### src/rtl/rounding_pipe_pkg.sv
`default_nettype none
// ============================================================================
// Module      : rounding_pkg
// Description : Shared constants and width helper for the rounding pipeline.
// Revision    : 1.0 - initial release
// ============================================================================
package rounding_pkg;

  // Run-time rounding mode encodings
  localparam logic [1:0] RND_TRUNC     = 2'd0;
  localparam logic [1:0] RND_HALF_UP   = 2'd1;
  localparam logic [1:0] RND_HALF_EVEN = 2'd2;
  localparam logic [1:0] RND_HALF_AWAY = 2'd3;

  // Width of the rounded intermediate: one spare bit above the shifted
  // value so that the +1 rounding increment can never wrap.
  function automatic int rnd_int_w(input int in_w, input int shift);
    return in_w - shift + 1;
  endfunction

endpackage
`default_nettype wire

### src/rtl/rounding_pipe_if.sv
`default_nettype none
// ============================================================================
// Module      : rounding_pipe_if
// Description : Input and output beat handshakes of the rounding pipeline.
// Revision    : 1.0 - initial release
// ============================================================================
interface rounding_pipe_if #(
  parameter int IN_W  = 16,
  parameter int OUT_W = 8,
  parameter int LANES = 4
);
  logic [1:0]             mode;
  logic                   in_valid;
  logic                   in_ready;
  logic [LANES*IN_W-1:0]  in_data;
  logic                   out_valid;
  logic                   out_ready;
  logic [LANES*OUT_W-1:0] out_data;
  logic [LANES-1:0]       out_sat;

  // Upstream producer / downstream consumer side
  modport master (
    output mode, in_valid, in_data, out_ready,
    input  in_ready, out_valid, out_data, out_sat
  );

  // Rounding pipeline side
  modport slave (
    input  mode, in_valid, in_data, out_ready,
    output in_ready, out_valid, out_data, out_sat
  );
endinterface
`default_nettype wire

### src/rtl/rounding_lane.sv
`default_nettype none
// ============================================================================
// Module      : rounding_lane
// Description : One lane: shift+round into stage 1, clamp+flag into stage 2.
// Revision    : 1.0 - initial release
// ============================================================================
module rounding_lane
  import rounding_pkg::*;
#(
  parameter int IN_W   = 16,
  parameter int OUT_W  = 8,
  parameter int SHIFT  = 3,
  parameter int SIGNED = 0
) (
  input  logic             clk,
  input  logic             rst_n,
  input  logic             ld1,
  input  logic             ld2,
  input  logic [1:0]       mode,
  input  logic [IN_W-1:0]  lane_in,
  output logic [OUT_W-1:0] lane_out,
  output logic             lane_sat
);

  localparam int W_INT = rnd_int_w(IN_W, SHIFT);
  localparam int MAX_I = (SIGNED != 0) ? (2**(OUT_W-1)) - 1 : (2**OUT_W) - 1;
  localparam int MIN_I = (SIGNED != 0) ? -(2**(OUT_W-1)) : 0;
  // Clamp bounds held one bit wider than r so both domains compare as signed
  localparam logic signed [W_INT:0] MAX_V = (W_INT+1)'(MAX_I);
  localparam logic signed [W_INT:0] MIN_V = (W_INT+1)'(MIN_I);

  logic              sign_bit;
  logic              guard;
  logic              sticky;
  logic              lsb;
  logic              inc;
  logic [W_INT-1:0]  q;
  logic [W_INT-1:0]  r_d;
  logic [W_INT-1:0]  r_q;
  logic signed [W_INT:0] r_ext;
  logic [OUT_W-1:0]  out_d;
  logic [OUT_W-1:0]  out_q;
  logic              sat_d;
  logic              sat_q;

  assign sign_bit = (SIGNED != 0) ? lane_in[IN_W-1] : 1'b0;

  // Sticky covers the bits below the guard bit; there are none for SHIFT == 1
  generate
    if (SHIFT > 1) begin : g_sticky
      assign sticky = |lane_in[SHIFT-2:0];
    end else begin : g_no_sticky
      assign sticky = 1'b0;
    end
  endgenerate

  // Stage-1 next value: floor shift (one extra sign/zero bit) plus rounding increment
  always_comb begin
    q     = {sign_bit, lane_in[IN_W-1:SHIFT]};
    guard = lane_in[SHIFT-1];
    lsb   = lane_in[SHIFT];
    inc   = 1'b0;
    unique case (mode)
      RND_TRUNC:     inc = 1'b0;
      RND_HALF_UP:   inc = guard;
      RND_HALF_EVEN: inc = guard && (sticky || lsb);
      RND_HALF_AWAY: inc = guard && (sticky || !sign_bit);
      default:       inc = 1'b0;
    endcase
    r_d = q + W_INT'(inc);
  end

  // Stage-2 next value: clamp the rounded value into the output range
  always_comb begin
    r_ext = $signed({((SIGNED != 0) ? r_q[W_INT-1] : 1'b0), r_q});
    out_d = r_ext[OUT_W-1:0];
    sat_d = 1'b0;
    if (r_ext > MAX_V) begin
      out_d = MAX_V[OUT_W-1:0];
      sat_d = 1'b1;
    end else if (r_ext < MIN_V) begin
      out_d = MIN_V[OUT_W-1:0];
      sat_d = 1'b1;
    end
  end

  // Lane registers, each stage loads only when the parent advances it
  always_ff @(posedge clk or negedge rst_n) begin
    if (!rst_n) begin
      r_q   <= '0;
      out_q <= '0;
      sat_q <= 1'b0;
    end else begin
      if (ld1) begin
        r_q <= r_d;
      end
      if (ld2) begin
        out_q <= out_d;
        sat_q <= sat_d;
      end
    end
  end

  assign lane_out = out_q;
  assign lane_sat = sat_q;

endmodule
`default_nettype wire

### src/rtl/rounding_pipe.sv
`default_nettype none
// ============================================================================
// Module      : rounding_pipe
// Description : Multi-lane 2-stage round/saturate rescaler with valid/ready
//               handshake and saturated-beat counter.
// Revision    : 1.0 - initial release
// ============================================================================
module rounding_pipe
  import rounding_pkg::*;
#(
  parameter int IN_W   = 16,
  parameter int OUT_W  = 8,
  parameter int SHIFT  = 3,
  parameter int LANES  = 4,
  parameter int SIGNED = 0,
  parameter int CNT_W  = 16
) (
  input  logic                clk,
  input  logic                rst_n,
  rounding_pipe_if.slave      bus,
  input  logic                cnt_clr,
  output logic [CNT_W-1:0]    sat_count
);

  logic             s1_valid_d, s1_valid_q;
  logic             s2_valid_d, s2_valid_q;
  logic             s1_ready, s2_ready;
  logic             ld1, ld2;
  logic             out_fire;
  logic [CNT_W-1:0] cnt_d, cnt_q;
  logic [OUT_W-1:0] lane_out [LANES];
  logic [LANES-1:0] lane_sat;

  // Ready ripples backwards combinationally so a full pipe still streams
  assign s2_ready     = !s2_valid_q || bus.out_ready;
  assign s1_ready     = !s1_valid_q || s2_ready;
  assign bus.in_ready = s1_ready;
  assign ld1          = bus.in_valid && s1_ready;
  assign ld2          = s1_valid_q && s2_ready;
  assign out_fire     = s2_valid_q && bus.out_ready;

  // Stage occupancy; mode is consumed by the lanes at acceptance, so each
  // beat carries its own rounding decision down the pipe
  always_comb begin
    s1_valid_d = s1_valid_q;
    s2_valid_d = s2_valid_q;
    if (ld1) begin
      s1_valid_d = 1'b1;
    end else if (ld2) begin
      s1_valid_d = 1'b0;
    end
    if (ld2) begin
      s2_valid_d = 1'b1;
    end else if (bus.out_ready) begin
      s2_valid_d = 1'b0;
    end
  end

  // Saturated-beat counter: clear wins, otherwise sticks at all-ones
  always_comb begin
    cnt_d = cnt_q;
    if (cnt_clr) begin
      cnt_d = '0;
    end else if (out_fire && (|lane_sat) && (cnt_q != {CNT_W{1'b1}})) begin
      cnt_d = cnt_q + CNT_W'(1);
    end
  end

  // Control state registers
  always_ff @(posedge clk or negedge rst_n) begin
    if (!rst_n) begin
      s1_valid_q <= 1'b0;
      s2_valid_q <= 1'b0;
      cnt_q      <= '0;
    end else begin
      s1_valid_q <= s1_valid_d;
      s2_valid_q <= s2_valid_d;
      cnt_q      <= cnt_d;
    end
  end

  generate
    for (genvar i = 0; i < LANES; i++) begin : g_lane
      rounding_lane #(
        .IN_W   (IN_W),
        .OUT_W  (OUT_W),
        .SHIFT  (SHIFT),
        .SIGNED (SIGNED)
      ) u_lane (
        .clk      (clk),
        .rst_n    (rst_n),
        .ld1      (ld1),
        .ld2      (ld2),
        .mode     (bus.mode),
        .lane_in  (bus.in_data[i*IN_W +: IN_W]),
        .lane_out (lane_out[i]),
        .lane_sat (lane_sat[i])
      );
    end
  endgenerate

  // Pack lane results onto the output bus
  always_comb begin
    bus.out_data = '0;
    for (int i = 0; i < LANES; i++) begin
      bus.out_data[i*OUT_W +: OUT_W] = lane_out[i];
    end
  end

  assign bus.out_valid = s2_valid_q;
  assign bus.out_sat   = lane_sat;
  assign sat_count     = cnt_q;

endmodule
`default_nettype wire
### src/flat_wrapper.sv
// flat-port wrapper written by rule: the top's interface ports become plain ports
module rounding_pipe_flat import rounding_pkg::*;
#(
  parameter int IN_W   = 16,
  parameter int OUT_W  = 8,
  parameter int SHIFT  = 3,
  parameter int LANES  = 4,
  parameter int SIGNED = 0,
  parameter int CNT_W  = 16
)
  (clk, rst_n, cnt_clr, sat_count, bus_mode, bus_in_valid, bus_in_data, bus_out_ready, bus_in_ready, bus_out_valid, bus_out_data, bus_out_sat);
  rounding_pipe_if #(.IN_W(IN_W), .OUT_W(OUT_W), .LANES(LANES)) bus_i ();
  input  logic clk;
  input  logic rst_n;
  input  logic cnt_clr;
  output logic [CNT_W-1:0] sat_count;
  input wire logic [$bits(bus_i.mode)-1:0] bus_mode;
  input wire logic [$bits(bus_i.in_valid)-1:0] bus_in_valid;
  input wire logic [$bits(bus_i.in_data)-1:0] bus_in_data;
  input wire logic [$bits(bus_i.out_ready)-1:0] bus_out_ready;
  output wire logic [$bits(bus_i.in_ready)-1:0] bus_in_ready;
  output wire logic [$bits(bus_i.out_valid)-1:0] bus_out_valid;
  output wire logic [$bits(bus_i.out_data)-1:0] bus_out_data;
  output wire logic [$bits(bus_i.out_sat)-1:0] bus_out_sat;
  assign bus_i.mode = bus_mode;
  assign bus_i.in_valid = bus_in_valid;
  assign bus_i.in_data = bus_in_data;
  assign bus_i.out_ready = bus_out_ready;
  assign bus_in_ready = bus_i.in_ready;
  assign bus_out_valid = bus_i.out_valid;
  assign bus_out_data = bus_i.out_data;
  assign bus_out_sat = bus_i.out_sat;
  rounding_pipe #(.IN_W(IN_W), .OUT_W(OUT_W), .SHIFT(SHIFT), .LANES(LANES), .SIGNED(SIGNED), .CNT_W(CNT_W)) u_core (.clk(clk), .rst_n(rst_n), .bus(bus_i), .cnt_clr(cnt_clr), .sat_count(sat_count));
endmodule
### config.mk
export PLATFORM = asap7
export DESIGN_NAME = rounding_pipe_flat
export DESIGN_NICKNAME = d
export VERILOG_FILES = /design/src/rtl/rounding_pipe_pkg.sv /design/src/rtl/rounding_pipe_if.sv /design/src/rtl/rounding_lane.sv /design/src/rtl/rounding_pipe.sv /design/src/flat_wrapper.sv
export SDC_FILE = /design/constraint.sdc
export NUM_CORES = 1
export LEC_CHECK = 0
export ABC_AREA = 1
export BUFFER_PORTS_ARGS = -buffer_cell BUFx2_ASAP7_75t_R
export CORE_UTILIZATION = 50
export CORNER = BC
export DETAILED_ROUTE_END_ITERATION = 8
export GPL_ROUTABILITY_DRIVEN = 0
export PLACE_DENSITY = 0.86
export SLEW_MARGIN = 20
export SYNTH_ARGS = -nofsm -noshare
export SYNTH_HDL_FRONTEND = slang
export SYNTH_SLANG_ARGS = --single-unit
### constraint.sdc
# times in ps, capacitances in fF
create_clock -name clk -period 208 [get_ports clk]
set_input_delay 41.6 -clock clk [delete_from_list [all_inputs] [get_ports clk]]
set_output_delay 41.6 -clock clk [all_outputs]
set_load 1 [all_outputs]
### asap7_excerpts/config.mk
# Some lines of asap7/config.mk
# The design's config.mk overrides what is set with ?=.
export DONT_USE_CELLS          = *x1p*_ASAP7* *xp*_ASAP7*
export DONT_USE_CELLS          += SDF* ICG*
export PLACE_DENSITY ?= 0.60
export MIN_ROUTING_LAYER       ?= M2
export MIN_CLK_ROUTING_LAYER   ?= M4
export MAX_ROUTING_LAYER       ?= M7
### asap7_excerpts/tech.lef
# Some lines of asap7/lef/asap7_tech_1x_201209.lef
LAYER M2
  TYPE ROUTING ;
  DIRECTION HORIZONTAL ;
  WIDTH 0.018 ;
  PITCH 0.045 0.036 ;
END M2
LAYER M3
  TYPE ROUTING ;
  DIRECTION VERTICAL ;
  PITCH 0.036 ;
  WIDTH 0.018 ;
END M3
LAYER M4
  TYPE ROUTING ;
  DIRECTION HORIZONTAL ;
  PITCH 0.048 ;
  WIDTH 0.024 ;
END M4
LAYER M5
  TYPE ROUTING ;
  DIRECTION VERTICAL ;
  PITCH 0.048 ;
  WIDTH 0.024 ;
END M5
LAYER M6
  TYPE ROUTING ;
  DIRECTION HORIZONTAL ;
  PITCH 0.064 ;
  WIDTH 0.032 ;
END M6
LAYER M7
  TYPE ROUTING ;
  DIRECTION VERTICAL ;
  PITCH 0.064 ;
  WIDTH 0.032 ;
  TYPE ROUTING ;
  DIRECTION VERTICAL ;
END M7
# Some lines of asap7/lef/asap7sc7p5t_28_R_1x_220121a.lef
SITE asap7sc7p5t
  CLASS CORE ;
  SIZE 0.054 BY 0.270 ;
END asap7sc7p5t
### asap7_excerpts/setRC.tcl
# Some lines of asap7/setRC.tcl
# kohm/um and fF/um, for estimates until the routed wires are extracted.
set_layer_rc -layer M2 -resistance 4.62311E-02 -capacitance 1.84542E-01
set_layer_rc -layer M3 -resistance 3.63251E-02 -capacitance 1.53955E-01
set_layer_rc -layer M4 -resistance 2.03083E-02 -capacitance 1.89434E-01
set_layer_rc -layer M5 -resistance 1.93005E-02 -capacitance 1.71593E-01
set_layer_rc -layer M6 -resistance 1.18619E-02 -capacitance 1.76146E-01
set_layer_rc -layer M7 -resistance 1.25311E-02 -capacitance 1.47030E-01
set_wire_rc -signal -resistance 3.23151E-02 -capacitance 1.73323E-01
set_wire_rc -clock -resistance 5.13971E-02 -capacitance 1.44549E-01
### asap7_excerpts/cells.lib
/* Excerpt of the cell library that the flow read, with its values unchanged. Cells: for some kinds
   of gate, the type with the most total area after synthesis of the first run. Some cells of the
   worst setup path after synthesis of the first run are included. Delay tables are given for some
   arcs of that path, cut to the rows and columns near its slews and loads. Units and nominal
   conditions, the same in each file, are given once. Everything else is left out. */
/* asap7/lib/NLDM/asap7sc7p5t_AO_RVT_FF_nldm_211120.lib.gz */
library (asap7sc7p5t_AO_RVT_FF_nldm_211120) {
  delay_model : table_lookup;
  capacitive_load_unit (1,ff);
  leakage_power_unit : "1pW";
  time_unit : "1ps";
  voltage_unit : "1V";
  nom_temperature : 0;
  nom_voltage : 0.77;
  operating_conditions (PVT_0P77V_0C) {
    process : 1;
    temperature : 0;
    voltage : 0.77;
  }
  cell (AO21x1_ASAP7_75t_R) {
    area : 0.08748;
    leakage_power () {
      value : 82.0151;
    }
    pin (Y) {
      direction : output;
      function : "(A1 * A2) + (B)";
    }
    pin (A1) {
      direction : input;
      capacitance : 0.620008;
      rise_capacitance : 0.620008;
      fall_capacitance : 0.611597;
    }
    pin (A2) {
      direction : input;
      capacitance : 0.634173;
      rise_capacitance : 0.634173;
      fall_capacitance : 0.634001;
    }
    pin (B) {
      direction : input;
      capacitance : 0.634463;
      rise_capacitance : 0.626818;
      fall_capacitance : 0.634463;
    }
  }
}
/* asap7/lib/NLDM/asap7sc7p5t_OA_RVT_FF_nldm_211120.lib.gz */
library (asap7sc7p5t_OA_RVT_FF_nldm_211120) {
  lu_table_template (delay_template_7x7_x1) {
    variable_1 : input_net_transition;
    variable_2 : total_output_net_capacitance;
  }
  cell (OAI21x1_ASAP7_75t_R) {
    area : 0.11664;
    pin (Y) {
      direction : output;
      function : "(!A1 * !A2) + (!B)";
      timing () {
        related_pin : "A2";
        timing_sense : negative_unate;
        timing_type : combinational;
        cell_rise (delay_template_7x7_x1) {
          index_1 ("5, 10, 20");
          index_2 ("5.76, 11.52");
          values ( \
            "20.5259, 35.1274", \
            "21.754, 36.3768", \
            "24.1873, 38.8103" \
          );
        }
      }
    }
    pin (A1) {
      direction : input;
      capacitance : 1.23921;
      rise_capacitance : 1.23921;
      fall_capacitance : 1.22492;
    }
    pin (A2) {
      direction : input;
      capacitance : 1.07892;
      rise_capacitance : 1.07761;
      fall_capacitance : 1.07892;
    }
    pin (B) {
      direction : input;
      capacitance : 1.37889;
      rise_capacitance : 1.37827;
      fall_capacitance : 1.37889;
    }
  }
}
/* asap7/lib/NLDM/asap7sc7p5t_SIMPLE_RVT_FF_nldm_211120.lib.gz */
library (asap7sc7p5t_SIMPLE_RVT_FF_nldm_250407) {
  lu_table_template (delay_template_7x7) {
    variable_1 : input_net_transition;
    variable_2 : total_output_net_capacitance;
  }
  cell (NAND2x1_ASAP7_75t_R) {
    area : 0.08748;
    pin (Y) {
      direction : output;
      function : "(!A) + (!B)";
      timing () {
        related_pin : "A";
        timing_sense : negative_unate;
        timing_type : combinational;
        cell_rise (delay_template_7x7) {
          index_1 ("10, 20, 40");
          index_2 ("0.72, 1.44, 2.88");
          values ( \
            "9.39398, 11.4082, 15.3268", \
            "12.2943, 14.6909, 18.764", \
            "16.4925, 19.5726, 24.8797" \
          );
        }
      }
    }
    pin (A) {
      direction : input;
      capacitance : 1.07898;
      rise_capacitance : 1.07898;
      fall_capacitance : 1.04531;
    }
    pin (B) {
      direction : input;
      capacitance : 1.08055;
      rise_capacitance : 1.07894;
      fall_capacitance : 1.08055;
    }
  }
  cell (NOR2x1_ASAP7_75t_R) {
    area : 0.08748;
    cell_leakage_power : 45.8729;
    leakage_power () {
      value : 45.8729;
    }
    pin (Y) {
      direction : output;
      function : "(!A * !B)";
    }
    pin (A) {
      direction : input;
      capacitance : 1.08944;
      rise_capacitance : 1.05275;
      fall_capacitance : 1.08944;
    }
    pin (B) {
      direction : input;
      capacitance : 1.10419;
      rise_capacitance : 1.10419;
      fall_capacitance : 1.10223;
    }
  }
  cell (NOR2x2_ASAP7_75t_R) {
    area : 0.1458;
    pin (Y) {
      direction : output;
      function : "(!A * !B)";
      timing () {
        related_pin : "A";
        timing_sense : negative_unate;
        timing_type : combinational;
        cell_rise (delay_template_7x7) {
          index_1 ("20, 40");
          index_2 ("1.44, 2.88, 5.76, 11.52");
          values ( \
            "9.58337, 11.9701, 16.1739, 23.7155", \
            "11.6661, 14.6001, 19.6314, 28.2149" \
          );
        }
      }
    }
    pin (A) {
      direction : input;
      capacitance : 2.10831;
      rise_capacitance : 2.03878;
      fall_capacitance : 2.10831;
    }
    pin (B) {
      direction : input;
      capacitance : 2.22658;
      rise_capacitance : 2.22658;
      fall_capacitance : 2.22236;
    }
  }
}
/* asap7/lib/NLDM/asap7sc7p5t_SEQ_RVT_FF_nldm_220123.lib */
library (asap7sc7p5t_SEQ_RVT_FF_nldm_220123) {
  lu_table_template (delay_template_7x7) {
    variable_1 : input_net_transition;
    variable_2 : total_output_net_capacitance;
  }
  cell (DFFASRHQNx1_ASAP7_75t_R) {
    area : 0.37908;
    leakage_power () {
      value : 190.671;
    }
    pin (QN) {
      direction : output;
      function : "IQN";
      timing () {
        related_pin : "CLK";
        timing_sense : non_unate;
        timing_type : rising_edge;
        cell_fall (delay_template_7x7) {
          index_1 ("5, 10");
          index_2 ("2.88, 5.76");
          values ( \
            "46.7566, 56.3899", \
            "48.2945, 57.9249" \
          );
        }
      }
    }
    pin (CLK) {
      direction : input;
      capacitance : 0.503152;
      rise_capacitance : 0.503152;
      fall_capacitance : 0.502958;
    }
    pin (D) {
      direction : input;
      capacitance : 0.623429;
      rise_capacitance : 0.623429;
      fall_capacitance : 0.620511;
    }
    pin (RESETN) {
      direction : input;
      capacitance : 0.802909;
      rise_capacitance : 0.802909;
      fall_capacitance : 0.800303;
    }
    pin (SETN) {
      direction : input;
      capacitance : 1.16446;
      rise_capacitance : 1.16211;
      fall_capacitance : 1.16446;
    }
    ff (IQN,IQNN) {
      clear : "!SETN";
      clocked_on : "CLK";
      next_state : "!D";
      preset : "!RESETN";
    }
  }
}
== Yosys cells after proc, flatten, opt, wreduce, memory -nomap -nowiden ==
Cells that the tools add are included.

* Logic and storage cells: 73
* Input port bits: 71
* Register bits: 110
* Output and inout port bits: 54

* Mux-type cells: 18
* Add/sub/neg operators: 5
* Reductions and logical operators: 27
* Equal/unequal tests: 4
* Order comparisons: 4

{| class="wikitable"
|+ Operator list
! kind !! count
|-
| $add 13x1->14 || 4
|-
| $gt 14x8->1 const B || 4
|-
| $mux 16 || 2
|-
| $mux 8 || 4
|-
| $add 16x1->16 const B || 1
|-
| $ne 16x16->1 const B || 1
|-
| $pmux 1 s3 || 4
|-
| $reduce_or 2->1 || 5
|-
| $logic_and 1x1->1 || 9
|-
| $mux 1 || 8
|-
| $logic_or 1x1->1 || 6
|-
| $reduce_bool 2->1 || 3
|-
| $eq 2x2->1 const B || 2
|-
| $reduce_or 4->1 || 1
|-
| $eq 2x1->1 const B || 1
|-
| $logic_not 1->1 || 2
|-
| $logic_not 2->1 || 1
|}

== Depth between registers and ports, before layout ==
Gate-level depths: netlist of the first run.

* Depth after elaboration: 5
* Gate-level depth with buffers: 10
* Mapped depth without buffers: 10

== Modules after synthesis ==
Synthesis of the first run repeated with hierarchy kept, for this count alone.

* Cells, all modules: 752
* Area total of the unflattened synthesis: 100.456 um^2

{| class="wikitable"
|+ Modules (own cells, without submodules)
! module !! area each (um^2) !! sequential area each (um^2) !! cells each !! times used
|-
| rounding_lane || 19.989 || 8.719 || 148 || 4
|-
| rounding_pipe || 20.499 || 6.823 || 160 || 1
|}

== Worst setup path before layout of the first run ==
Ideal clock, no wire load.

* Kind: register -> register
* From: reg u_core.cnt_q[0] (netlist: u_core.sat_count[0])
* To: reg u_core.cnt_q[5] (netlist: u_core.sat_count[5])
* Cell stages (with the launch flop): 9
* Setup time: 15.0 ps
* Period minus slack after synthesis: 206.5 ps
* Data arrival time: 191.5 ps
* Buffers on the path: 1
* Required time: 193.0 ps
* Path slack: 1.5 ps
* Cell sequence: DFFASRHQNx1 > NOR2x2 > AND3x4 > AND3x4 > NAND3x1 > OAI21x1 > BUFx6f > NAND3x1 > NAND2x1

* Cells in the longest elaborated chain, start to end: 3
* Elaborated cells between the ends (all ways): 6
* Classes of those cells: add/sub (1); eq/ne (1); mux (2); reduce/logical (2)

{| class="wikitable"
|+ Ends and longest elaborated chain
! element !! RTL line !! source
|-
| start: declaration || rounding_pipe.sv:30 || <nowiki>logic [CNT_W-1:0] cnt_d, cnt_q;</nowiki>
|-
| start signal: assignment || rounding_pipe.sv:78 || <nowiki>cnt_q <= cnt_d;</nowiki>
|-
| $add 16x1->16 or $ne 16x16->1 (tied branches) || rounding_pipe.sv:65, rounding_pipe.sv:64 ||
|-
| $mux 16 or $logic_and 1x1->1 (tied branches) || rounding_pipe.sv:64 || <nowiki>end else if (out_fire && (|lane_sat) && (cnt_q != {CNT_W{1'b1}})) begin</nowiki>
|-
| $mux 16 or $reduce_bool 2->1 (tied branches) || - ||
|}

Parallel ways exist; a longest one is shown, timed or not. The select of a mux whose other input is x is not followed.
A chain may end at the register's enable or synchronous reset.

== Worst setup path in the final report of the first run ==
* From: reg u_core.cnt_q[5] (netlist: u_core.sat_count[5])
* To: reg u_core.cnt_q[8] (netlist: u_core.sat_count[8])

Same word-level chain as after synthesis.

== Use of the excerpt's cells after synthesis of the first run ==
{| class="wikitable"
|+ Cells by type
! cell type !! count !! total area (um^2)
|-
| DFFASRHQNx1 || 110 || 41.699
|-
| AO21x1 || 76 || 6.648
|-
| NOR2x1 || 71 || 6.211
|-
| OAI21x1 || 47 || 5.482
|-
| NAND2x1 || 55 || 4.811
|-
| NOR2x2 || 2 || 0.292
|-
| types not in the excerpt (22) || 317 || 26.988
|-
| all cells || 678 || 92.131
|}

== Cell delays on the worst setup path before layout of the first run ==
Ideal clock, no wire load.

* Kind: register -> register
* Clock arrival at the launching flip-flop: 0.0 ps

{| class="wikitable"
|+ Arcs
! cell type !! pins !! edges !! slew at the input (ps) !! output load (fF) !! arc delay (ps) !! arrival at the output (ps)
|-
| DFFASRHQNx1 || CLK to QN || rise to fall || 0.0 || 4.59 || 51.0 || 51.0
|-
| NOR2x2 || A to Y || fall to rise || 35.0 || 3.56 || 15.1 || 66.0
|-
| AND3x4 || A to Y || rise to rise || 18.7 || 5.48 || 25.3 || 91.4
|-
| AND3x4 || A to Y || rise to rise || 14.5 || 4.40 || 23.1 || 114.4
|-
| NAND3x1 || A to Y || rise to fall || 13.0 || 1.76 || 9.5 || 123.9
|-
| OAI21x1 || A2 to Y || fall to rise || 14.8 || 6.48 || 24.8 || 148.7
|-
| BUFx6f || A to Y || rise to rise || 45.3 || 12.13 || 24.4 || 173.1
|-
| NAND3x1 || A to Y || rise to fall || 16.4 || 1.05 || 8.3 || 181.4
|-
| NAND2x1 || A to Y || fall to rise || 13.5 || 0.62 || 10.1 || 191.5
|}

* Data arrival time: 191.5 ps
* Required time: 193.0 ps
* Path slack: 1.5 ps

==> reports/metrics.csv, run 1 <==
metric,value,unit
run_status,finished clean,
critical_path_class,flip-flop to flip-flop,
cpPeakStageDelay,48,ps
synthDistinctLibCells,28,
fp-row-count,49,
route.final.wire_length,1810,um
synth.top_cells.by_count,"111 x INVx1, 110 x DFFASRHQNx1, 76 x AO21x1",
wirelength_m2,668,um
total_i_o_pin_count,125,
routedWlPerCell,1.73,um
overall_via_count_from_detail_route,6655,
synth.ff_latch_count,110,
worstPathRequired,246,ps
number_of_violations_of_the_max_capacitance_limit,0,
synthesis.yosys.warnings,1,
drtPass1Iterations,4,
timing.fmax,4.94,GHz
drc,0,
cts_num_sinks,110,
power_frac_seq,45.2,%
yosys.area.top_type_share,45.3,%
growth_of_design_area_from_synthesis_to_finish,23.1,%
max_slew.worst_pin.slew,165,ps
placedInstanceArea,111,um^2
multi_input_area,43.2,um^2
nNetsFinal,1015,
via_count_of_the_first_global_routing_pass,6191,
cp-start-kind,flip-flop,
drive_above_1_share,29.4,%
overall_global_routing_usage,9.30,%
worst-path-buf-inv,1,
finalCriticalPeriod,203,ps
chipHeight,15.6,um
timing.max_slew.rel_slack,48.5,%
vias_per_cell,6.36,
synth.cell_area,92.1,um^2
initialDrtViolationCount,138,
routed_wire_length_on_m3,876,um
cp_top_family,simple AND/OR/NAND/NOR gates,
fp.dieArea,243,um^2
die_x,15.6,um
fin_setup_tns,0,ps
stdcell_count,1047,
cp_cell_sequence,NOR2x1 > AND3x1 > AND3x4 > NAND3x1 > OAI21x1 > BUFx3 > NAND3x1 > NAND2x1,
place_ws,2.71,ps
timing_hold_violations_final,0,
grt_remaining_overflow,0,
final.period_utilization,97.4,%
ant_nets,0,
yosys.cell_count.top_type,INVx1,
placed_cells,1020,
net-switching-power,0.625,mW
synth-seq-area-share,45.3,%
synthArstFlopShare,100,%
power_density,16100,nW/um^2
peakVddDrop,5.30,mV
cts_made_buffers,9,
grt_start_max_net_pins,75,
worstPathArrival,241,ps
synth_top_area_cell,DFFASRHQNx1,
place_hpwl,1440,um
setup_viol,0,
grt_pass1_wl,2940,um
crit_path_max_fanout,5,
worst_path_max_delay_cell,DFFASRHQNx1,
clk_latency,52,ps
sequential_cell_area,41.7,um^2
cellLeakagePower,53.8,nW
r2r_setup_slack,5,ps
ctsLongestPathBuffers,2,
clk_pin_slew,24,ps
routed-wl-m4,187,um
number_of_filler_cells_placed_in_the_layout,974,
postSynthCellCount,678,
synth.area.top_cells,"DFFASRHQNx1 45%, AO21x1 7.2%, NOR2x1 6.7%, OAI21x1 6.0%, INVx1 5.3%",
initial_core_util,51.6,%
cts-root-buf,BUFx4,
postLayoutCellArea,113,um^2
clock_power_share,25.5,%
clock_tree.htree_level_count,3,
synth-main-ff-cell,DFFASRHQNx1,
internal_power,1.20,mW
worstHoldPathType,primary input to flip-flop,
number_of_i_o_port_buffers,124,
total_power,1.83,mW
power.share.switching,34.2,%
endpoint_kind,flip-flop,
core_area,179,um^2
syn_avg_cell_area,0.136,um^2
p_comb_share,29.3,%
antenna_cells,0,
tritoncts,built,
worst_clock_skew,4.53,ps
finalWorstSetupSlack,5.39,ps
cpMostUsedCell,NAND3x1,
report.final.slew_viol_count,0,
==> worst min-delay path, cell delays in order <==
cell and delay [ps]:
BUFx2 13, NOR2x1 8, OAI22x1 6
==> cell type report <==
| cell class | count | area share [%] |
|---|---|---|
| flip-flops and latches | 110 | 36.8 |
| multi-input cells | 423 | 38.1 |
| well taps | 98 | 2.52 |
| inverters | 118 | 4.68 |
| repair buffers | 172 | 12.1 |
| tie cells | 110 | 4.24 |
| clock buffers | 11 | 1.22 |
| clock inverters | 5 | 0.411 |
==> sequential cells by signal (all words and copies together) (netlist names) <==
name	cells
u_core.g_lane.u_lane.lane_sat	4
u_core.g_lane.u_lane.r_q	56
u_core.s1_valid_q	1
u_core.sat_count	16
u_core.g_lane.u_lane.lane_out	32
u_core.bus.out_valid	1
==> cell families after synthesis <==
logic type	after synthesis	synth area share, %
flip-flops	110	45.3
AO/OA/AOI/OAI	201	23.3
AND/OR/NAND/NOR	210	21.5
buffers and inverters	144	7.85
XOR/XNOR	12	2.09
other	1	0.0475
==> path summary, 6_finish.rpt <==
kind	start	to	depth (start not counted)
max	u_core.sat_count[5]$_DFFE_PN0P_	u_core.sat_count[8]$_DFFE_PN0P_	8
max in group asynchronous	rst_n	u_core.bus.out_valid$_DFFE_PN0P_	3
min	bus_in_data[41]	u_core.g_lane[2].u_lane.r_q[6]$_DFFE_PN0P_	3
min reg2reg	u_core.g_lane[0].u_lane.r_q[3]$_DFFE_PN0P_	u_core.g_lane[0].u_lane.r_q[3]$_DFFE_PN0P_	1
min in group asynchronous	rst_n	u_core.g_lane[0].u_lane.r_q[7]$_DFFE_PN0P_	3
max reg2reg	u_core.sat_count[5]$_DFFE_PN0P_	u_core.sat_count[8]$_DFFE_PN0P_	8
==> per-layer routing <==
metal	GRT usage (%)	share of wire, %	up-vias
M7	0	0	-
M6	0	0	0
M5	3.19	4.5	0
M4	2.55	10	81
M3	17.7	48	399
M2	22.4	37	3576
M1	-	-	2599
==> layout by cell type, fill, tap and decap left out, types with 24 or more instances in the layout <==
cell         instances
BUFx3               30
NOR2x1              71
AND2x2              35
NAND2x1             55
OA21x2              29
TIEHIx1            110
INVx1              110
AO21x1              76
OAI21x1             47
DFFASRHQNx1        110
AOI21x1             24
BUFx2              132
==> stage by stage <==
step | hold slack (ps) | utilization, %
after floorplan | 24.7 | -
after global placement | 37.2 | 61.9
after detailed placement | 37.5 | 61.9
after CTS | 0.572 | 63.2
after global routing | 0.507 | 63.5
final | 3.47 | 63.5
==> power by group through the flow <==
stage	Sequential, mW	Clock (mW)	Combinational [mW]
finish	0.827	0.466	0.536
global route	0.832	0.491	0.565
CTS	0.826	0.468	0.534
detailed placement	0.846	0	0.530
global placement	0.845	0	0.526
floorplan	0.839	0	0.367
==> what timing repair did <==
item | in CTS | in global routing
pin swaps | 0 | 2
endpoints found under the setup margin | 1 | 4
hold buffers | 4 | 5
resized for setup | 2 | 4
hold endpoints to repair | 4 | 5
setup buffers | 0 | 2
Power figures use the tool's default switching activity.
==> run 2: changes to the inputs <==
GPL_TIMING_DRIVEN = 0   (was default)
==> run 2 against run 1 <==
Effect of this change:
- first-iteration DRC count decreased by 15%
- routed wire length increased by 6.1%
- sequential share of layout area shrank 0.085 points
==> reports/metrics.csv, run 2 (same netlist as run 1, synthesis figures left out) <==
metric,value,unit,change
cp-start-kind,flip-flop,,unchanged
grt_setup_unrepaired,true,,
worstPathArrival,162,ps,was 241 ps
peakVddDrop,4.78,mV,was 5.30 mV
drc,0,,unchanged
via_count_of_the_first_global_routing_pass,6329,,was 6191
layout_commonest_cell,BUFx2,,unchanged
utilization,63.7,%,was 63.5%
crit_path_max_fanout,5,,unchanged
overall_global_routing_usage,9.92,%,was 9.30%
chipHeight,15.6,um,unchanged
cellLeakagePower,53.5,nW,was 53.8 nW
min-delay-start,bus_in_data[36],,was bus_in_data[41]
routedWlPerCell,1.83,um,was 1.73 um
max_slew.worst_pin.slew,74.8,ps,was 165 ps
route.final.wire_length,1920,um,was 1810 um
number_of_i_o_port_buffers,123,,was 124
timing_hold_violations_final,0,,unchanged
hold_depth,3,,unchanged
ctsLongestPathBuffers,2,,unchanged
worst_r2r_endpoint,u_core.sat_count[9]$_DFFE_PN0P_,,was u_core.sat_count[8]$_DFFE_PN0P_
tritoncts,built,,unchanged
drtPass1Iterations,4,,unchanged
timing.critical_path.from,u_core.bus.out_valid$_DFFE_PN0P_,,was u_core.sat_count[5]$_DFFE_PN0P_
initial_core_util,51.6,%,unchanged
antenna_cells,0,,unchanged
core_area,179,um^2,unchanged
endpoint_kind,output port,,was flip-flop
placedInstanceArea,109,um^2,was 111 um^2
cts-root-buf,BUFx4,,unchanged
final.period_utilization,97.8,%,was 97.4%
report.final.slew_viol_count,0,,unchanged
initialDrtViolationCount,117,,was 138
worst_clock_skew,4.67,ps,was 4.53 ps
fin_hold_ws,3.17,ps,was 3.47 ps
worstHoldPathType,primary input to flip-flop,,unchanged
place_hpwl,1540,um,was 1440 um
growth_of_design_area_from_synthesis_to_finish,23.4,%,was 23.1%
r2r_start,u_core.sat_count[1]$_DFFE_PN0P_,,was u_core.sat_count[5]$_DFFE_PN0P_
number_of_violations_of_the_max_capacitance_limit,0,,unchanged
nNetsFinal,1020,,was 1015
ant_nets,0,,unchanged
grt_remaining_overflow,0,,unchanged
timing.fmax,4.92,GHz,was 4.94 GHz
largest-register,u_core.g_lane.u_lane.r_q,,unchanged
fp.dieArea,243,um^2,unchanged
drive_above_1_share,30.1,%,was 29.4%
clk_pin_slew,24,ps,about the same
crit_path_end,bus_in_ready,,was u_core.sat_count[8]$_DFFE_PN0P_
timing.max_slew.rel_slack,76.6,%,was 48.5%
largest_reg_flops,56,,unchanged
worst_path_max_delay_cell,DFFASRHQNx1,,unchanged
vias_per_cell,6.47,,was 6.36
critical_path_class,flip-flop to output port,,was flip-flop to flip-flop
grt_pass1_wl,3080,um,was 2940 um
r2r_setup_slack,5,ps,about the same
overall_via_count_from_detail_route,6804,,was 6655
postLayoutCellArea,114,um^2,was 113 um^2
cp_cell_sequence,NOR2x1 > AND2x4 > INVx4 > BUFx2,,was NOR2x1 > AND3x1 > AND3x4 > NAND3x1 > OAI21x1 > BUFx3 > NAND3x1 > NAND2x1
clock_tree.htree_level_count,3,,unchanged
die_x,15.6,um,unchanged
total_i_o_pin_count,125,,unchanged
cts_num_sinks,110,,unchanged
power_density,15600,nW/um^2,was 16100 nW/um^2
rr_worst_depth,9,,was 8
layout_common_cells,"150 x BUFx2, 110 x INVx1, 110 x DFFASRHQNx1, 110 x TIEHIx1, 76 x AO21x1",,"was 132 x BUFx2, 110 x INVx1, 110 x DFFASRHQNx1, 110 x TIEHIx1, 76 x AO21x1"
stdcell_count,1052,,was 1047
finalCriticalPeriod,203,ps,about the same
grt_start_max_net_pins,49,,was 75
cpPeakStageDelay,48,ps,about the same
fp-row-count,49,,unchanged
run_status,finished clean,,unchanged
clk_latency,51,ps,was 52 ps
setup_viol,0,,unchanged
cts_made_buffers,9,,unchanged
placed_cells,1010,,was 1020
worstPathRequired,166,ps,was 246 ps
==> run 2: cell type report <==
type	count	area, um^2
Timing Repair Buffer	151	11.8
Fill cell	943	64.9
Tap cell	98	2.86
Inverter	118	5.35
Clock buffer	11	1.06
Sequential cell	110	41.7
Clock inverter	5	0.408
Buffer	26	2.16
Multi-Input combinational cell	423	43.5
Tie cell	110	4.81
==> run 2: how the worst min path moves through the flow <==
stage / slack [ps] / to
after global placement: 37 / u_core.g_lane[3].u_lane.r_q[11]$_DFFE_PN0P_
after global routing: 0.6 / u_core.g_lane[1].u_lane.r_q[10]$_DFFE_PN0P_
after detailed placement: 38 / u_core.g_lane[1].u_lane.r_q[5]$_DFFE_PN0P_
after CTS: 0.3 / u_core.g_lane[2].u_lane.r_q[7]$_DFFE_PN0P_
after floorplan: 25 / u_core.bus.out_valid$_DFFE_PN0P_
final: 3 / u_core.g_lane[2].u_lane.r_q[1]$_DFFE_PN0P_
==> run 2: metrics by stage <==
step                      setup TNS (ps)  setup WS (ps)  total power [mW]
after floorplan                        0           1.46              1.21
final                                  0           4.64              1.77
after global placement              -482          -14.7              1.36
after detailed placement            -525          -15.0              1.37
after global routing               -12.9          -3.08              1.83
after CTS                         -0.204         -0.204              1.77
==> run 2: where the power goes <==
group | leakage [nW] | internal, mW | switching, mW
combinational | 39.6 | 0.252 | 0.291
clock | 1.07 | 0.131 | 0.269
sequential | 12.8 | 0.766 | 0.0621
==> run 2: metal layers <==
layer  GRT usage, %  vias up  wire length, um  share of wire, %
M1                -     2608                -                 -
M3             18.8      482              901                47
M2             23.0     3627              671                35
M4             2.93       87              246                13
M5             4.20        0              102               5.3
M6                0        0                0                 0
M7                0        -                0                 0
==> run 2: worst max-delay path, delay by kind of cell (launching register included) <==
family                 cells  cell delay, ps
buffers and inverters      2              23
DFF                        1              48
and+or+nand+nor            2              38
==> run 2: what timing repair did <==
item / CTS / global route
pin swaps: 2 / 10
setup endpoints to repair: 55 / 32
endpoints found under the hold margin: 25 / 4
hold buffers: 4 / 4
gates resized for setup: 12 / 10
setup buffers: 6 / 11
cloned: 1 / 0
==> run 3: changes to the inputs <==
--- a/constraint.sdc
+++ b/constraint.sdc
@@ -4,2 +4,2 @@
 set_output_delay 41.6 -clock clk [all_outputs]
-set_load 1 [all_outputs]
+set_load 10 [all_outputs]
==> run 3 against run 2 <==
Effect of this change:
- flip-flop and latch count stayed put
- non-clock buffer count down 7
- combinational power is 29% higher
- critical endpoint is now u_core.g_lane[0].u_lane.r_q[1]$_DFFE_PN0P_
- first-iteration DRC count increased by 77%
- critical path type is now flip-flop to flip-flop
- global-route usage up 0.099 points
- largest cell class unchanged
- sequential power hardly changed
- the run now ends with setup timing unresolved
- worst hold slack got worse by 1.1 ps
- core utilization down 0.24 points
==> reports/metrics.csv, run 3 (same netlist as run 1, synthesis figures left out) <==
metric,value,unit,change
run_status,"complete, but fails checks",,was finished clean
violations,setup timing,,
route.final.wire_length,1970,um,was 1920 um
net-switching-power,0.767,mW,was 0.622 mW
drc,0,,unchanged
cts-root-buf,BUFx4,,unchanged
total_i_o_pin_count,125,,unchanged
nNetsFinal,1013,,was 1020
grt_setup_unrepaired,true,,unchanged
min-delay-start,bus_in_data[30],,was bus_in_data[36]
worstPathArrival,245,ps,was 162 ps
number_of_filler_cells_placed_in_the_layout,975,,was 943
r2r_start,u_core.bus.out_valid$_DFFE_PN0P_,,was u_core.sat_count[1]$_DFFE_PN0P_
endpoint_kind,flip-flop,,was output port
largest_reg_flops,56,,unchanged
utilization,63.4,%,was 63.7%
internal_power,1.19,mW,was 1.15 mW
clk_pin_slew,23,ps,was 24 ps
timing.fmax,4.78,GHz,was 4.92 GHz
power_frac_seq,42.3,%,was 46.7%
fin_hold_ws,2.05,ps,was 3.17 ps
report.final.slew_viol_count,0,,unchanged
finalWorstSetupSlack,-1.01,ps,was 4.64 ps
rr_worst_depth,6,,was 9
r2r_setup_slack,-1,ps,was 5 ps
via_count_of_the_first_global_routing_pass,6422,,was 6329
worstPathRequired,244,ps,was 166 ps
overall_global_routing_usage,10.0,%,was 9.92%
core_area,179,um^2,unchanged
clock_power_share,22.1,%,was 22.6%
max_slew.worst_pin.slew,78.4,ps,was 74.8 ps
worstHoldPathType,primary input to flip-flop,,unchanged
layout_commonest_cell,BUFx2,,unchanged
initialDrtViolationCount,207,,was 117
finalCriticalPeriod,209,ps,was 203 ps
timing.max_slew.rel_slack,75.5,%,was 76.6%
die_x,15.6,um,unchanged
cts_num_sinks,110,,unchanged
setup_viol,6,,was 0
power_density,17300,nW/um^2,was 15600 nW/um^2
peakVddDrop,5.27,mV,was 4.78 mV
worst_clock_skew,3.88,ps,was 4.67 ps
fp.dieArea,243,um^2,unchanged
timing_hold_violations_final,0,,unchanged
clk_latency,51,ps,about the same
overall_via_count_from_detail_route,6849,,was 6804
initial_core_util,51.6,%,unchanged
grt_start_max_net_pins,48,,was 49
worst_path_max_delay_cell,DFFASRHQNx1,,unchanged
largest-register,u_core.g_lane.u_lane.r_q,,unchanged
hold_depth,3,,unchanged
cellLeakagePower,53.5,nW,about the same
cts_made_buffers,9,,unchanged
number_of_i_o_port_buffers,123,,unchanged
ant_nets,0,,unchanged
fp-row-count,49,,unchanged
clock_tree.htree_level_count,3,,unchanged
tritoncts,built,,unchanged
power.share.switching,39.1,%,was 35.1%
critical_path_class,flip-flop to flip-flop,,was flip-flop to output port
p_comb_share,35.6,%,was 30.7%
cp_cell_sequence,NOR2x1 > AND2x4 > NOR2x2 > BUFx2 > BUFx3 > OAI22x1,,was NOR2x1 > AND2x4 > INVx4 > BUFx2
number_of_violations_of_the_max_capacitance_limit,0,,unchanged
chipHeight,15.6,um,unchanged
min_to,u_core.g_lane[1].u_lane.r_q[11]$_DFFE_PN0P_,,was u_core.g_lane[2].u_lane.r_q[1]$_DFFE_PN0P_
routedWlPerCell,1.88,um,was 1.83 um
cpPeakStageDelay,50,ps,was 48 ps
place_hpwl,1550,um,was 1540 um
grt_pass1_wl,3110,um,was 3080 um
drtPass1Iterations,4,,unchanged
fin_setup_tns,-3.78,ps,was 0 ps
layout_common_cells,"141 x BUFx2, 110 x DFFASRHQNx1, 110 x TIEHIx1, 108 x INVx1, 76 x AO21x1",,"was 150 x BUFx2, 110 x INVx1, 110 x DFFASRHQNx1, 110 x TIEHIx1, 76 x AO21x1"
worst_r2r_endpoint,u_core.g_lane[0].u_lane.r_q[1]$_DFFE_PN0P_,,was u_core.sat_count[9]$_DFFE_PN0P_
cp-start-kind,flip-flop,,unchanged
place_ws,-17.5,ps,was -15.0 ps
grt_remaining_overflow,0,,unchanged
ctsLongestPathBuffers,2,,unchanged
drive_above_1_share,29.6,%,was 30.1%
antenna_cells,0,,unchanged
crit_path_max_fanout,10,,was 5
growth_of_design_area_from_synthesis_to_finish,23.0,%,was 23.4%
vias_per_cell,6.57,,was 6.47
final.period_utilization,100,%,was 97.8%
## run 3: worst max-delay path by stage
stage / from / end / slack, ps
detailed placement: bus_out_ready / u_core.g_lane[0].u_lane.r_q[5]$_DFFE_PN0P_ / -17
global placement: bus_out_ready / u_core.g_lane[0].u_lane.r_q[5]$_DFFE_PN0P_ / -17
finish: u_core.bus.out_valid$_DFFE_PN0P_ / u_core.g_lane[0].u_lane.r_q[1]$_DFFE_PN0P_ / -1
floorplan: u_core.sat_count[0]$_DFFE_PN0P_ / u_core.sat_count[5]$_DFFE_PN0P_ / 0.7
CTS: u_core.sat_count[5]$_DFFE_PN0P_ / u_core.sat_count[6]$_DFFE_PN0P_ / 0.4
global route: u_core.bus.out_valid$_DFFE_PN0P_ / u_core.g_lane[0].u_lane.r_q[12]$_DFFE_PN0P_ / -3
## run 3: area by class of cell
cell class / instances / area (um^2) / share of cell area (%)
buffer: 26 / 2.08 / 1.84
multi-input combinational: 423 / 43.5 / 38.4
clock inverter: 3 / 0.219 / 0.193
tie: 110 / 4.81 / 4.25
tap: 98 / 2.86 / 2.52
sequential: 110 / 41.7 / 36.8
inverter: 118 / 5.37 / 4.74
clock buffer: 11 / 1.39 / 1.22
timing repair buffer: 144 / 11.3 / 10.0
## run 3: power groups by stage
stage / clock network (mW) / logic [mW] / registers [mW]
final: 0.434 / 0.698 / 0.829
after global routing: 0.458 / 0.725 / 0.834
after CTS: 0.435 / 0.696 / 0.828
after detailed placement: 0 / 0.684 / 0.848
after global placement: 0 / 0.672 / 0.850
after floorplan: 0 / 0.525 / 0.839
## run 3: routing by layer
| metal | track usage, % | part of all wire, % | vias to the layer above | routed length, um |
|---|---|---|---|---|
| M7 | 0 | 0 | - | 0 |
| M4 | 2.62 | 12 | 88 | 244 |
| M2 | 22.9 | 35 | 3686 | 678 |
| M1 | - | - | 2592 | - |
| M5 | 3.86 | 5.0 | 0 | 99 |
| M6 | 0 | 0 | 0 | 0 |
| M3 | 19.8 | 48 | 483 | 942 |
## run 3: repair_timing
action	CTS	global route
hold endpoints to repair	18	1
gates resized for setup	12	5
hold buffers	2	1
endpoints found under the setup margin	54	25
setup buffers	8	7
pin swaps	2	8
cloned	1	0
## run 3: worst max-delay path, delay by kind of cell, from the launching register on
family | cells | cell delay [ps]
buffers and inverters | 2 | 69
and+or+nand+nor | 3 | 52
DFF | 1 | 50
AOI/OAI and AO/OA | 1 | 17
## run 3: through the flow
| stage | cell area [um^2] | total power [mW] | instances |
|---|---|---|---|
| global route | 113 | 2.02 | 1043 |
| floorplan | 97.2 | 1.36 | 787 |
| CTS | 112 | 1.96 | 1035 |
| global placement | 109 | 1.52 | 1008 |
| finish | 113 | 1.96 | 1043 |
| detailed placement | 110 | 1.53 | 1010 |
